**src/rtl/icache_refill_ctrl_pkg.sv**
```systemverilog
// Shared defines for the I-cache refill sequencer: bus widths, the refill
// address alignment mask and the 4-bit FSM state encoding.
package icache_refill_ctrl_pkg;

  localparam int INST_ADDR_W = 64;   // InstAddrBus
  localparam int INST_W      = 64;   // InstBus

  // Refill requests are always word aligned (low two PC bits dropped).
  localparam logic [63:0] REFILL_ALIGN_MASK = ~64'h3;

  // Distance from a demand refill to the next-line prefetch.
  localparam int PF_STRIDE = 4;

  localparam logic [3:0] ST_IDLE    = 4'd0;
  localparam logic [3:0] ST_REQ     = 4'd1;
  localparam logic [3:0] ST_WAIT    = 4'd2;
  localparam logic [3:0] ST_FILL    = 4'd3;
  localparam logic [3:0] ST_DRAIN   = 4'd4;
  localparam logic [3:0] ST_ERR     = 4'd5;
  localparam logic [3:0] ST_PF_REQ  = 4'd6;
  localparam logic [3:0] ST_PF_WAIT = 4'd7;
  localparam logic [3:0] ST_PF_FILL = 4'd8;

  typedef enum logic [3:0] {
    S_IDLE    = ST_IDLE,
    S_REQ     = ST_REQ,
    S_WAIT    = ST_WAIT,
    S_FILL    = ST_FILL,
    S_DRAIN   = ST_DRAIN,
    S_ERR     = ST_ERR,
    S_PF_REQ  = ST_PF_REQ,
    S_PF_WAIT = ST_PF_WAIT,
    S_PF_FILL = ST_PF_FILL
  } state_e;

endpackage

```
**src/rtl/icache_refill_ctrl.sv**
```systemverilog
// Blocking refill sequencer for the direct-mapped I-cache. Latches the
// missing PC, issues a single read on the memory port, writes the returned
// instruction into the cache and stalls fetch meanwhile. Handles flush and
// bus errors. Optional next-line prefetch: define ICACHE_PREFETCH_EN.
module icache_refill_ctrl
  import icache_refill_ctrl_pkg::*;
#(
  parameter int AW = INST_ADDR_W,
  parameter int DW = INST_W
) (
  input  logic          Clk,
  input  logic          Rst,
  input  logic [AW-1:0] PcIn,
  input  logic          CacheMissing,
  input  logic          CacheFull,
  input  logic          FlushReq,
  output logic          MemReqValid,
  output logic [AW-1:0] MemReqAddr,
  input  logic          MemReqReady,
  input  logic          MemRspValid,
  input  logic [DW-1:0] MemRspData,
  input  logic          MemRspErr,
  output logic          RefillValid,
  output logic [AW-1:0] RefillAddr,
  output logic [DW-1:0] RefillData,
  output logic          FetchStall,
  output logic          FetchErr
);

  state_e        r_state;
  state_e        w_next;
  logic [AW-1:0] r_addr;
  logic [DW-1:0] r_data;
  logic          r_req_valid;
  logic          r_refill_valid;
  logic          r_fetch_err;
  logic          w_latch;
  logic          w_capture;
  logic          w_pf_advance;

`ifndef ICACHE_PREFETCH_EN
  // Cache occupancy only matters when deciding whether to prefetch.
  logic w_unused_cache_full;
  assign w_unused_cache_full = CacheFull;
`endif

  // State register.
  always_ff @(posedge Clk) begin
    if (!Rst) r_state <= S_IDLE;
    else      r_state <= w_next;
  end

  // Next-state logic. A request accepted in the same cycle as a flush is
  // already on the bus, so its response must be drained; a response that
  // coincides with a flush is consumed on the spot and nothing is left to drain.
  always_comb begin
    w_next = r_state;
    case (r_state)
      S_IDLE:  if (CacheMissing && !FlushReq) w_next = S_REQ;
      S_REQ: begin
        if (MemReqReady)   w_next = FlushReq ? S_DRAIN : S_WAIT;
        else if (FlushReq) w_next = S_IDLE;
      end
      S_WAIT: begin
        if (FlushReq)         w_next = MemRspValid ? S_IDLE : S_DRAIN;
        else if (MemRspValid) w_next = MemRspErr ? S_ERR : S_FILL;
      end
`ifdef ICACHE_PREFETCH_EN
      S_FILL:  w_next = (!CacheFull && !FlushReq) ? S_PF_REQ : S_IDLE;
`else
      S_FILL:  w_next = S_IDLE;
`endif
      S_DRAIN: if (MemRspValid) w_next = S_IDLE;
      S_ERR:   if (FlushReq) w_next = S_IDLE;
`ifdef ICACHE_PREFETCH_EN
      S_PF_REQ: begin
        if (MemReqReady)   w_next = FlushReq ? S_DRAIN : S_PF_WAIT;
        else if (FlushReq) w_next = S_IDLE;
      end
      S_PF_WAIT: begin
        // Prefetch errors are dropped silently; no fault is reported.
        if (FlushReq)         w_next = MemRspValid ? S_IDLE : S_DRAIN;
        else if (MemRspValid) w_next = MemRspErr ? S_IDLE : S_PF_FILL;
      end
      S_PF_FILL: w_next = S_IDLE;
`endif
      default: w_next = S_IDLE;
    endcase
  end

  assign w_latch   = (r_state == S_IDLE) && (w_next == S_REQ);
`ifdef ICACHE_PREFETCH_EN
  assign w_pf_advance = (r_state == S_FILL) && (w_next == S_PF_REQ);
  assign w_capture    = ((r_state == S_WAIT)    && (w_next == S_FILL)) ||
                        ((r_state == S_PF_WAIT) && (w_next == S_PF_FILL));
`else
  assign w_pf_advance = 1'b0;
  assign w_capture    = (r_state == S_WAIT) && (w_next == S_FILL);
`endif

  // Refill address: latched once per miss, PcIn changes afterwards ignored.
  always_ff @(posedge Clk) begin
    if (!Rst)              r_addr <= '0;
    else if (w_latch)      r_addr <= PcIn & REFILL_ALIGN_MASK[AW-1:0];
    else if (w_pf_advance) r_addr <= r_addr + AW'(PF_STRIDE);
  end

  // Response data capture for the fill cycle.
  always_ff @(posedge Clk) begin
    if (!Rst)           r_data <= '0;
    else if (w_capture) r_data <= MemRspData;
  end

  // Registered outputs decoded from the upcoming state.
  always_ff @(posedge Clk) begin
    if (!Rst) begin
      r_req_valid    <= 1'b0;
      r_refill_valid <= 1'b0;
      r_fetch_err    <= 1'b0;
    end else begin
      r_req_valid    <= (w_next == S_REQ)  || (w_next == S_PF_REQ);
      r_refill_valid <= (w_next == S_FILL) || (w_next == S_PF_FILL);
      r_fetch_err    <= (w_next == S_ERR);
    end
  end

  // Fetch stall: combinational only where fetch may run (idle or prefetch).
  always_comb begin
    FetchStall = 1'b1;
    case (r_state)
      S_IDLE, S_PF_REQ, S_PF_WAIT, S_PF_FILL: FetchStall = CacheMissing;
      default:                                FetchStall = 1'b1;
    endcase
  end

  assign MemReqValid = r_req_valid;
  assign MemReqAddr  = r_addr;
  assign RefillValid = r_refill_valid;
  assign RefillAddr  = r_addr;
  assign RefillData  = r_data;
  assign FetchErr    = r_fetch_err;

endmodule

```
**config.mk**
```make
export PLATFORM = asap7
export DESIGN_NAME = icache_refill_ctrl
export DESIGN_NICKNAME = d
export VERILOG_FILES = /design/src/rtl/icache_refill_ctrl_pkg.sv /design/src/rtl/icache_refill_ctrl.sv
export SDC_FILE = /design/constraint.sdc
export NUM_CORES = 1
export LEC_CHECK = 0
export BUFFER_PORTS_ARGS = -buffer_cell BUFx2_ASAP7_75t_R
export CORE_MARGIN = 2
export CORE_UTILIZATION = 44
export CORNER = WC
export CTS_CLUSTER_SIZE = 30
export DETAILED_ROUTE_END_ITERATION = 7
export GPL_TIMING_DRIVEN = 0
export HOLD_SLACK_MARGIN = 12.0
export PLACE_DENSITY = 0.88
export SLEW_MARGIN = 20
export SYNTH_ARGS = -nofsm -noshare
export SYNTH_HDL_FRONTEND = slang
export SYNTH_SLANG_ARGS = --single-unit
```
**constraint.sdc**
```tcl
# times in ps, capacitances in fF
create_clock -name Clk -period 396 [get_ports Clk]
set_input_delay 59.4 -clock Clk [delete_from_list [all_inputs] [get_ports Clk]]
set_output_delay 59.4 -clock Clk [all_outputs]
set_load 2 [all_outputs]
```
* Word-level counts from Yosys, hierarchy flattened
Cells that the tools add are included.
** Cells by class
- Eq/ne operators :: 12
- Mux-type cells :: 12
- Reduce and logical (&&, ||, !) cells :: 8
** Operator list (number)
- two-way mux 64 bit :: 1
- == test 4 x 3 -> 1 bit (second input constant) :: 6
- two-way mux 4 bit :: 6
- one-hot mux 4 bit (5 select lines) :: 1
- two-way mux 3 bit :: 3
- == test 4 x 1 -> 1 bit (second input constant) :: 2
- == test 4 x 2 -> 1 bit (second input constant) :: 2
- == test 4 bit (second input constant) :: 2
- zero test 4 bit :: 1
- OR reduction 4 bit :: 1
- logical AND 1 bit :: 3
- logical OR 1 bit :: 2
- zero test 1 bit :: 1
- two-way mux 1 bit :: 1
** Storage, ports and cells
- Bits in registers :: 133

* Longest topological paths before layout
Gate-level depths: netlist of run 1.
- Word-level depth :: 7
- Gate-level depth with buffers :: 8
- Mapped depth without buffers :: 5

* Worst setup path after synthesis of run 1
Ideal clock, no wire load.
- Path kind :: reg2reg
- Start :: register r_state[1]
- End :: register r_addr[58], in the netlist MemReqAddr[58]
- Arrival :: 374.9 ps
- Required time :: 368.4 ps
- Setup slack :: -6.4 ps
- Cell stages (with the launch flop) :: 8
- Buffers on the path :: 3
- Period minus slack after synthesis :: 402.4 ps
- Cells stage by stage :: DFFHQNx1 -> AND3x1 -> AND3x1 -> BUFx2 -> BUFx2 -> OR2x2 -> OA211x2 -> BUFx2
** Between the ends
- Word-level cells in the longest chain between the ends :: 5
** RTL lines
- from (decl) :: line icache_refill_ctrl.sv:30 : state_e r_state;
- from (signal assigned) :: line icache_refill_ctrl.sv:50 : else r_state <= w_next;
- two-way mux 4 bit (on tied branches) :: line icache_refill_ctrl.sv:66, icache_refill_ctrl.sv:62, icache_refill_ctrl.sv:74
- two-way mux 4 bit (on tied branches) :: line icache_refill_ctrl.sv:65, icache_refill_ctrl.sv:61
- one-hot mux 4 bit (5 select lines) :: line icache_refill_ctrl.sv:58 : case (r_state)
- == test 4 x 1 -> 1 bit :: line icache_refill_ctrl.sv:91 : assign w_latch = (r_state == S_IDLE) && (w_next == S_REQ);
- logical AND 1 bit * :: line icache_refill_ctrl.sv:91
- to (signal assigned) :: line icache_refill_ctrl.sv:104 : else if (w_latch) r_addr <= PcIn & REFILL_ALIGN_MASK[AW-1:0];
- to (signal assigned) :: line icache_refill_ctrl.sv:105 : else if (w_pf_advance) r_addr <= r_addr + AW'(PF_STRIDE);
- to (decl) :: line icache_refill_ctrl.sv:32 : logic [AW-1:0] r_addr;
Mark *: on every way between the ends. The rest lies on a longest branch, timed or not.
A chain may end at the register's enable or synchronous reset.

* Worst setup path after layout of run 1
- Start :: register r_state[1]
- End :: output port FetchStall
** Between the ends
- Word-level cells in the longest chain between the ends :: 3
** RTL lines
- == test 4 x 3 -> 1 bit, or another cell as far along :: line icache_refill_ctrl.sv:130 : case (r_state)
- OR reduction 4 bit * :: line icache_refill_ctrl.sv:130
- two-way mux 1 bit * :: line icache_refill_ctrl.sv:130
- to (decl) :: line icache_refill_ctrl.sv:26 : output logic FetchStall,
Marked as above.

==> results of run 1 <==
[cell families (layout without fill, tap and decap cells)]
family	Yosys count	in the layout	synth area share [%]
compound gates	143	143	20.62
buf+inv	307	867	22.09
flops	132	132	43.35
other cells	1	4	0.04926
simple gates	141	141	13.89
[worst min-delay path: stages]
cell and delay [ps]:
BUFx2 23, AO21x1 33, AOI21x1 14, AND2x2 29
[sequential cells by signal, indices dropped and copies added, names as in the netlist]
name and cells:
MemReqAddr 62, RefillValid 1, MemReqValid 1, r_state 3
FetchErr 1, RefillData 64
[cells in the mapped netlist (all sizes together)]
library cell    n  share of area, %
OA22           64                11
OA21            2              0.23
OA211          67               8.8
TIELO           1             0.049
INV           137               6.8
AOI21           2              0.26
AND3            7              0.69
OAI21           1              0.13
NAND2           1             0.099
AO21            7              0.69
DFFHQN        132                43
OR2            63               6.2
BUF           170                15
AND2           70               6.9
[area by class of cell]
class                   instances  area [um2]  area share, %
tie cells                       4      0.1750         0.1267
multi-input cells             284       30.73          22.25
clock inverters                 7      0.6124         0.4434
plain buffers                 169       14.35          10.39
flip-flops and latches        132       38.49          27.87
repair buffers                529       39.51          28.61
well taps                     104       3.033          2.196
clock buffers                  25       5.205          3.769
inverters                     137       6.007          4.349
[report_power, final]
part           switching, mW  leakage, nW  total, mW  internal, mW
Sequential           0.00378          346      0.334         0.330
Clock                  0.130          118      0.351         0.221
Combinational         0.0719         1780      0.178         0.105
Total                  0.206         2250      0.863         0.655
[metal layers]
metal	global-route usage (%)	up-vias	wire (um)
M1	-	3252	-
M2	18.51	4093	931
M3	19.10	670	1300
M4	7.104	184	462
M5	4.007	0	208
M6	0	0	0
M7	0	-	0
[stage by stage]
| stage | total power, mW | util, % | area [um2] | hold WS (ps) | setup TNS (ps) |
|---|---|---|---|---|---|
| after global placement | 0.4895 | 58.19 | 115.6 | 102.5 | -5987 |
| after CTS | 0.8588 | 67.78 | 134.6 | 12.09 | -1353 |
| after detailed placement | 0.4913 | 58.19 | 115.6 | 102.8 | -6005 |
| after global routing | 0.8843 | 69.53 | 138.1 | 12.38 | -2565 |
| after floorplan | 0.4370 | - | 88.94 | 77.06 | -318.5 |
| final | 0.8628 | 69.53 | 138.1 | 17.64 | -1389 |
[worst min path at each step]
stage | start | end | slack, ps | depth (start not counted)
CTS | PcIn[38] | MemReqAddr[38] | 12 | 3
global route | FlushReq | MemReqValid | 12 | 4
detailed placement | MemRspData[2] | RefillData[2] | 103 | 2
global placement | MemRspData[39] | RefillData[39] | 102 | 2
finish | FlushReq | MemReqValid | 18 | 4
floorplan | MemRspData[0] | RefillData[0] | 77 | 1
[repair_timing]
item	in CTS	in global routing
setup endpoints to repair	126	124
setup buffers	8	1
gates cloned	4	2
resized for setup	42	11
hold buffers	151	39
pin swaps	2	0
hold endpoints to repair	87	39
==> reports/results.tsv, run 1 <==
stage	metric	value	unit
outcome	status	finished with violations	
outcome	failed_checks	setup timing	
global_route	grt_usage	9.892	%
sta	fin_crit_sh	109.0	%
floorplanning	core	198.6	um2
final_layout	antenna_cells	0	
synth	yosys_warnings	1	
place	gp_congestion	0.5691	
sta	hold_viol	0	
critical_path	reg2reg_from	r_state[1]	
critical_path	critPathCapture	FetchStall	
critical_path	slowest_stage	DFFHQNx1	
critical_path	cpPeakStageDelay	101	ps
final_layout	nFillCells	836	
critical_path	end_kind	output port	
final_layout	drive_above_1_share	77.70	%
floorplanning	die_x	18.21	um
routing	dr.pass1.iters	4	
clocking	clk_path_buf_depth	2	
sta	max_freq	2.316	GHz
place	port_buffers	324	
synth	yosysSeqAreaShare	43.35	%
final_layout	final_common_cell	BUFx2	
critical_path	worstPathArrival	372	ps
global_route	grt_remaining_overflow	0	
sta	drv_slew	0	
clocking	cts_root_buf	BUFx4	
critical_path	crit_cells	5	
sta	finalCriticalPeriod	431.7	ps
sta	finClkSkew	7.292	ps
final_layout	layout_common_cells	BUFx2 (664), INVx1 (136), DFFHQNx1 (132), AND2x2 (70), OA211x2 (67)	
floorplanning	fp.dieH	18.21	um
global_route	grt_pass1_vias	7718	
critical_path	cp_top_family	flip-flops	
final_layout	fin_nets	1410	
floorplanning	die_area	331.4	um2
sta	worst_slew_pin_slew	87.17	ps
critical_path	crit_top_cell	BUFx3	
hold_path	hp-class	input port to flip-flop	
sta	slew_headroom	72.76	%
clocking	cts.htree.levels	4	
routing	viasPerCell	5.894	
critical_path	cp-start-kind	flip-flop	
clocking	insertion_delay	120	ps
critical_path	crit_path_max_fanout	6	
critical_path	worstPathRequired	337	ps
place	dp.cells	1155	
synth	synth_area	88.79	um2
routing	routed_wirelength	2.902	mm
global_route	grt_max_degree	17	
critical_path	crit_type	flip-flop to output port	
sta	fin_ws	-35.73	ps
power_and_ir_drop	peakVddDrop	2.934	mV
clocking	cts_made_buffers	17	
routing	drc	0	
critical_path	path_buf_inv	3	
synth	yosys.cell_types.count	17	
flow_run	maxCapViolations	0	
power_and_ir_drop	leakage	2246	nW
critical_path	crit_start	r_state[1]	
floorplanning	num_io_pins	332	
critical_path	rrSetupSlack	-27	ps
floorplanning	num_rows	52	
critical_path	reg2regPathDepth	8	
floorplanning	initial_utilization	44.70	%
routing	drtAntennaViolNets	0	
critical_path	crit_path_cell_trace	BUFx3 -> AND3x1 -> INVx1 -> AO21x1 -> BUFx3	
sta	setup_viol	77	
power_and_ir_drop	powerDensity	6247	nW/um2
synth	synth_seq_cells	132	
synth	syn_inst	724	
critical_path	timing.rr.end	RefillData[18]	
place	pre_cts_ws	-59.07	ps
place	place_hpwl	2.059	mm
clocking	cts_sinks	132	
clocking	cts.reportedPaths.clkPinSlew	22	ps
global_route	grt_pass1_wl	4.113	mm
final_layout	post_layout_nonfiller_instances	1391	
sta	rsz0062_at_grt	true	
final_layout	syn_to_final_growth	55.55	%
routing	drtIter0Drc	128	
synth	avgSynthCellArea	0.1226	um2
routing	vias	8199	
clocking	cts_tree	built	
routing	wl_per_cell	2.086	um
(Power assumes the default switching activity.)
==> run 2: changes to the inputs <==
- SETUP_SLACK_MARGIN: default -> 30.0
==> reports/results.tsv, run 2 (synthesized netlist as in run 1, its figures left out) <==
stage	metric	value	unit	change
critical_path	crit_type	flip-flop to flip-flop		was flip-flop to output port
critical_path	worstPathRequired	507	ps	was 337 ps
clocking	cts_sinks	132		unchanged
place	place_hpwl	2.054	mm	was 2.059 mm
power_and_ir_drop	powerDensity	6142	nW/um2	was 6247 nW/um2
routing	drtAntennaViolNets	0		unchanged
global_route	grt_pass1_vias	7744		was 7718
clocking	cts.htree.levels	4		unchanged
final_layout	final_common_cell	BUFx2		unchanged
outcome	status	finished with violations		unchanged
floorplanning	die_x	18.21	um	unchanged
floorplanning	fp.dieH	18.21	um	unchanged
sta	setup_viol	124		was 77
sta	hold_ws	18.34	ps	was 17.64 ps
clocking	clk_path_buf_depth	2		unchanged
place	dp.cells	1155		unchanged
sta	fin_crit_sh	106.6	%	was 109.0%
final_layout	drive_above_1_share	77.66	%	was 77.70%
sta	tns	-2313	ps	was -1389 ps
global_route	grt_max_degree	17		unchanged
sta	worst_slew_pin_slew	88.37	ps	was 87.17 ps
clocking	insertion_delay	119	ps	was 120 ps
routing	routed_wirelength	2.818	mm	was 2.902 mm
sta	fin_ws	-26.12	ps	was -35.73 ps
routing	dr.pass1.iters	4		unchanged
outcome	failed_checks	setup timing		unchanged
final_layout	largest_reg_flops	64		unchanged
place	port_buffers	324		unchanged
sta	finalCriticalPeriod	422.1	ps	was 431.7 ps
floorplanning	num_io_pins	332		unchanged
routing	m3RoutedLength	1.299	mm	was 1.300 mm
sta	max_freq	2.369	GHz	was 2.316 GHz
critical_path	cp-start-kind	flip-flop		unchanged
final_layout	post_layout_nonfiller_instances	1380		was 1391
final_layout	antenna_cells	0		unchanged
routing	viasPerCell	5.824		was 5.894
clocking	cts_root_buf	BUFx4		unchanged
routing	vias	8037		was 8199
routing	drc	0		unchanged
floorplanning	num_rows	52		unchanged
global_route	grt_pass1_wl	4.036	mm	was 4.113 mm
floorplanning	die_area	331.4	um2	unchanged
final_layout	syn_to_final_growth	52.91	%	was 55.55%
place	gp_congestion	0.5593		was 0.5691
sta	drv_slew	0		unchanged
final_layout	layout_common_cells	BUFx2 (664), INVx1 (135), DFFHQNx1 (132), AND2x2 (70), OA211x2 (67)		was BUFx2 (664), INVx1 (136), DFFHQNx1 (132), AND2x2 (70), OA211x2 (67)
floorplanning	core	198.6	um2	unchanged
clocking	cts_made_buffers	17		unchanged
routing	drtIter0Drc	177		was 128
routing	m2Wirelength	900	um	was 931 um
sta	rsz0062_at_grt	true		unchanged
critical_path	worstPathArrival	533	ps	was 372 ps
routing	wl_m4	375	um	was 462 um
power_and_ir_drop	leakage	2163	nW	was 2246 nW
final_layout	post-route-util	68.35	%	was 69.53%
sta	finClkSkew	6.911	ps	was 7.292 ps
place	pre_cts_ws	-28.56	ps	was -59.07 ps
global_route	grt_remaining_overflow	0		unchanged
hold_path	hp-class	input port to flip-flop		unchanged
clocking	cts_tree	built		unchanged
global_route	grt_usage	9.701	%	was 9.892%
routing	wl_per_cell	2.042	um	was 2.086 um
power_and_ir_drop	peakVddDrop	3.515	mV	was 2.934 mV
floorplanning	initial_utilization	44.70	%	unchanged
sta	hold_viol	0		unchanged
critical_path	end_kind	flip-flop		was output port
clocking	cts.reportedPaths.clkPinSlew	21	ps	was 22 ps
critical_path	crit_path_max_fanout	10		was 6
final_layout	fin_nets	1400		was 1410
flow_run	maxCapViolations	0		unchanged
sta	slew_headroom	72.38	%	was 72.76%
[run 2: worst max-delay path, stage by stage, from the launching register on]
cell and delay, ps:
DFFHQNx1 108, INVx2 22, OA211x2 60, OA211x2 53
BUFx6f 28, OA21x2 31, BUFx12f 35, BUFx12f 31
OA22x2 40
[run 2: cell type report]
cell class	instances	area (um2)
clock buffers	26	4.913
well taps	104	3.033
fillers	840	62.87
plain buffers	170	14.17
multi-input cells	284	30.75
tie cells	4	0.1750
inverters	137	6.022
clock inverters	5	0.3937
repair buffers	518	37.82
flip-flops and latches	132	38.49
[run 2: worst paths after layout]
kind	from	to	slack (ps)	cells after the start
setup / recovery	r_state[1]	RefillData[20]	-26	8
hold / removal	PcIn[44]	MemReqAddr[44]	18	3
setup reg to reg	r_state[1]	RefillData[20]	-26	8
hold reg to reg	RefillData[0]	RefillData[0]	131	3
[run 2: routing by layer]
layer | global-route usage (%) | vias to the layer above | share of wire (%)
M2 | 17.58 | 3999 | 32
M6 | 0 | 0 | 0
M5 | 4.744 | 0 | 8.6
M1 | - | 3231 | -
M4 | 6.292 | 198 | 13
M3 | 19.12 | 609 | 46
M7 | 0 | - | 0
[run 2: report_power, final]
group | leakage (nW) | internal, mW | total [mW] | switching [mW]
Clock | 106 | 0.202 | 0.324 | 0.122
Combinational | 1710 | 0.103 | 0.176 | 0.0709
Sequential | 346 | 0.330 | 0.334 | 0.00391
Total | 2160 | 0.635 | 0.834 | 0.196
[run 2: repair_timing]
item / in CTS / in global routing
setup buffers: 6 / 1
pin swaps: 6 / 1
hold buffers: 140 / 46
endpoints found under the setup margin: 127 / 129
gates cloned: 1 / 0
gates resized for setup: 20 / 2
endpoints found under the hold margin: 76 / 46
[run 2: metrics by stage]
step | area [um2] | total power [mW]
final | 135.8 | 0.8338
after global routing | 135.8 | 0.8563
after CTS | 132.3 | 0.8302
after detailed placement | 115.8 | 0.4919
after global placement | 115.8 | 0.4898
after floorplan | 89.16 | 0.4377
==> run 3: changes to the inputs <==
- CORE_UTILIZATION: 44 -> 48
- PLACE_DENSITY: 0.88 -> 0.91
- REMOVE_ABC_BUFFERS: default -> 1
- clock period: 396 -> 437 ps (I/O delays scaled with it)
==> reports/results.tsv, run 3 (synthesized netlist as in run 1, its figures left out) <==
stage	metric	value	unit	change
floorplanning	initial_utilization	49.71	%	was 44.70%
final_layout	layout_common_cells	BUFx2 (526), INVx1 (136), DFFHQNx1 (132), AND2x2 (70), OA211x2 (67)		was BUFx2 (664), INVx1 (135), DFFHQNx1 (132), AND2x2 (70), OA211x2 (67)
power_and_ir_drop	sw_frac_of_total	23.40	%	was 23.56%
critical_path	cp-start-kind	flip-flop		unchanged
routing	drtAntennaViolNets	0		unchanged
clocking	cts_root_buf	BUFx4		unchanged
routing	dr.pass1.iters	4		unchanged
global_route	grt_usage	11.03	%	was 9.701%
floorplanning	die_area	309.8	um2	was 331.4 um2
routing	routed_wirelength	2.952	mm	was 2.818 mm
routing	m3RoutedLength	1.452	mm	was 1.299 mm
clocking	insertion_delay	122	ps	was 119 ps
place	port_buffers	324		unchanged
critical_path	crit_type	flip-flop to flip-flop		unchanged
clocking	cts.htree.levels	4		unchanged
power_and_ir_drop	powerDensity	6081	nW/um2	was 6142 nW/um2
critical_path	slowest_stage	DFFHQNx1		unchanged
critical_path	crit_start	r_state[0]		was r_state[1]
clocking	cts_made_buffers	17		unchanged
power_and_ir_drop	pwr-share-seq	38.2	%	was 40.1%
final_layout	antenna_cells	0		unchanged
sta	hold_ws	17.68	ps	was 18.34 ps
routing	wl_per_cell	2.358	um	was 2.042 um
floorplanning	num_rows	49		was 52
floorplanning	fp.dieH	17.60	um	was 18.21 um
critical_path	crit_path_max_fanout	10		unchanged
sta	hold_viol	0		unchanged
place	dp.cells	1001		was 1155
critical_path	cpPeakStageDelay	96	ps	was 108 ps
hold_path	hold_path_startpoint	PcIn[3]		was PcIn[44]
routing	m2Wirelength	827	um	was 900 um
routing	drtIter0Drc	116		was 177
critical_path	worstPathArrival	548	ps	was 533 ps
place	place_hpwl	1.988	mm	was 2.054 mm
sta	finalCriticalPeriod	449.4	ps	was 422.1 ps
routing	viasPerCell	6.260		was 5.824
clocking	clk_path_buf_depth	2		unchanged
sta	drv_slew	0		unchanged
power_and_ir_drop	pwr-share-clk	43.3	%	was 38.8%
sta	rsz0062_at_grt	true		unchanged
routing	vias	7837		was 8037
power_and_ir_drop	leakage	2075	nW	was 2163 nW
critical_path	cp_top_family	simple AND/OR/NAND/NOR gates		was compound AO/OA/AOI/OAI gates
final_layout	syn_to_final_growth	46.54	%	was 52.91%
outcome	status	finished with violations		unchanged
final_layout	largest_reg_flops	64		unchanged
sta	fin_crit_sh	102.8	%	was 106.6%
routing	drc	0		unchanged
final_layout	final_common_cell	BUFx2		unchanged
flow_run	maxCapViolations	0		unchanged
final_layout	drive_above_1_share	75.30	%	was 77.66%
sta	tns	-372.7	ps	was -2313 ps
sta	worst_slew_pin_slew	123.7	ps	was 88.37 ps
place	pre_cts_ws	-101.0	ps	was -28.56 ps
sta	slew_headroom	61.36	%	was 72.38%
sta	setup_viol	59		was 124
floorplanning	num_io_pins	332		unchanged
outcome	failed_checks	setup timing		unchanged
critical_path	worstPathRequired	535	ps	was 507 ps
place	gp_congestion	0.5717		was 0.5593
critical_path	path_buf_inv	5		was 4
hold_path	hp-class	input port to flip-flop		unchanged
critical_path	crit_path_cell_trace	AND3x2 -> AND3x2 -> BUFx6f -> BUFx6f -> BUFx12f -> BUFx6f -> BUFx6f -> OR2x2 -> OA211x2		was INVx2 -> OA211x2 -> OA211x2 -> BUFx6f -> OA21x2 -> BUFx12f -> BUFx12f -> OA22x2
sta	finClkSkew	7.607	ps	was 6.911 ps
routing	wl_m4	374	um	was 375 um
clocking	cts_tree	built		unchanged
global_route	grt_pass1_vias	7694		was 7744
power_and_ir_drop	p_switching	0.1851	mW	was 0.1965 mW
power_and_ir_drop	peakVddDrop	2.626	mV	was 3.515 mV
final_layout	nFillCells	683		was 840
final_layout	post_layout_nonfiller_instances	1252		was 1380
final_layout	post-route-util	72.85	%	was 68.35%
critical_path	crit_top_cell	BUFx6f		
power_and_ir_drop	p_int	0.6040	mW	was 0.6352 mW
power_and_ir_drop	pwr-share-comb	18.4	%	was 21.1%
floorplanning	core	178.6	um2	was 198.6 um2
clocking	cts.reportedPaths.clkPinSlew	24	ps	was 21 ps
global_route	grt_remaining_overflow	0		unchanged
critical_path	end_kind	flip-flop		unchanged
floorplanning	die_x	17.60	um	was 18.21 um
global_route	grt_pass1_wl	4.257	mm	was 4.036 mm
final_layout	fin_nets	1278		was 1400
global_route	grt_max_degree	53		was 17
sta	fin_ws	-12.44	ps	was -26.12 ps
clocking	cts_sinks	132		unchanged
critical_path	reg2reg_from	r_state[0]		was r_state[1]
sta	max_freq	2.225	GHz	was 2.369 GHz
==> run 3: cell count changes in the layout (fill, tap and decap cells not counted), moves of 2 or more <==
cell     previous run  this run
BUFx24              1         4
BUFx16f             0         2
BUFx2             664       526
BUFx12f             6        13
BUFx3              13         9
BUFx4f              3         1
BUFx6f              7        16
==> run 3: stage by stage <==
stage          power [mW]  instance area [um2]
2_1_floorplan      0.3719                75.32
3_3_place_gp       0.4226                101.8
3_5_place_dp       0.4271                105.3
4_1_cts            0.7887                129.1
5_1_grt            0.8073                130.1
6_report           0.7912                130.1
==> run 3: what timing repair did <==
| item | in CTS | in global routing |
|---|---|---|
| hold buffers | 190 | 4 |
| endpoints found under the setup margin | 103 | 110 |
| gates cloned | 4 | 0 |
| endpoints found under the hold margin | 126 | 4 |
| pin swaps | 4 | 1 |
| gates resized for setup | 41 | 8 |
| setup buffers | 17 | 5 |
==> run 3: cell type report <==
type                       count  area [um2]  share of cell area [%]
sequential                   132       38.49                   29.58
timing repair buffer         566       45.56                   35.02
tap                           98       2.858                   2.196
tie                            4      0.1750                  0.1345
inverter                     137       6.007                   4.617
multi-input combinational    284       30.76                   23.64
clock inverter                 6      0.5395                  0.4146
clock buffer                  25       5.715                   4.393
==> run 3: path summary, 6_finish.rpt <==
path                         end  slack [ps]  cells after the start
hold reg to reg    RefillData[1]         130                      3
setup / recovery  MemReqAddr[22]         -12                      9
hold / removal     MemReqAddr[3]          18                      3
setup reg to reg  MemReqAddr[22]         -12                      9
==> run 3: power by group through the flow <==
stage	Clock, mW	Sequential, mW	Combinational, mW
after CTS	0.344	0.302	0.143
after global placement	0	0.311	0.111
after detailed placement	0	0.312	0.115
after global routing	0.353	0.303	0.151
after floorplan	0	0.311	0.0607
final	0.343	0.303	0.146
==> run 3: worst register-to-register path: stages (launching register included) <==
cell	delay (ps)
DFFHQNx1	96
AND3x2	62
AND3x2	55
BUFx6f	30
BUFx6f	24
BUFx12f	26
BUFx6f	32
BUFx6f	32
OR2x2	30
OA211x2	40
==> run 3: metal layers <==
layer | part of all wire (%) | GRT usage, % | up-vias
M6 | 0 | 0 | 0
M4 | 13 | 5.435 | 250
M7 | 0 | 0 | -
M1 | - | - | 2987
M3 | 49 | 23.63 | 651
M5 | 10 | 5.765 | 0
M2 | 28 | 19.01 | 3949
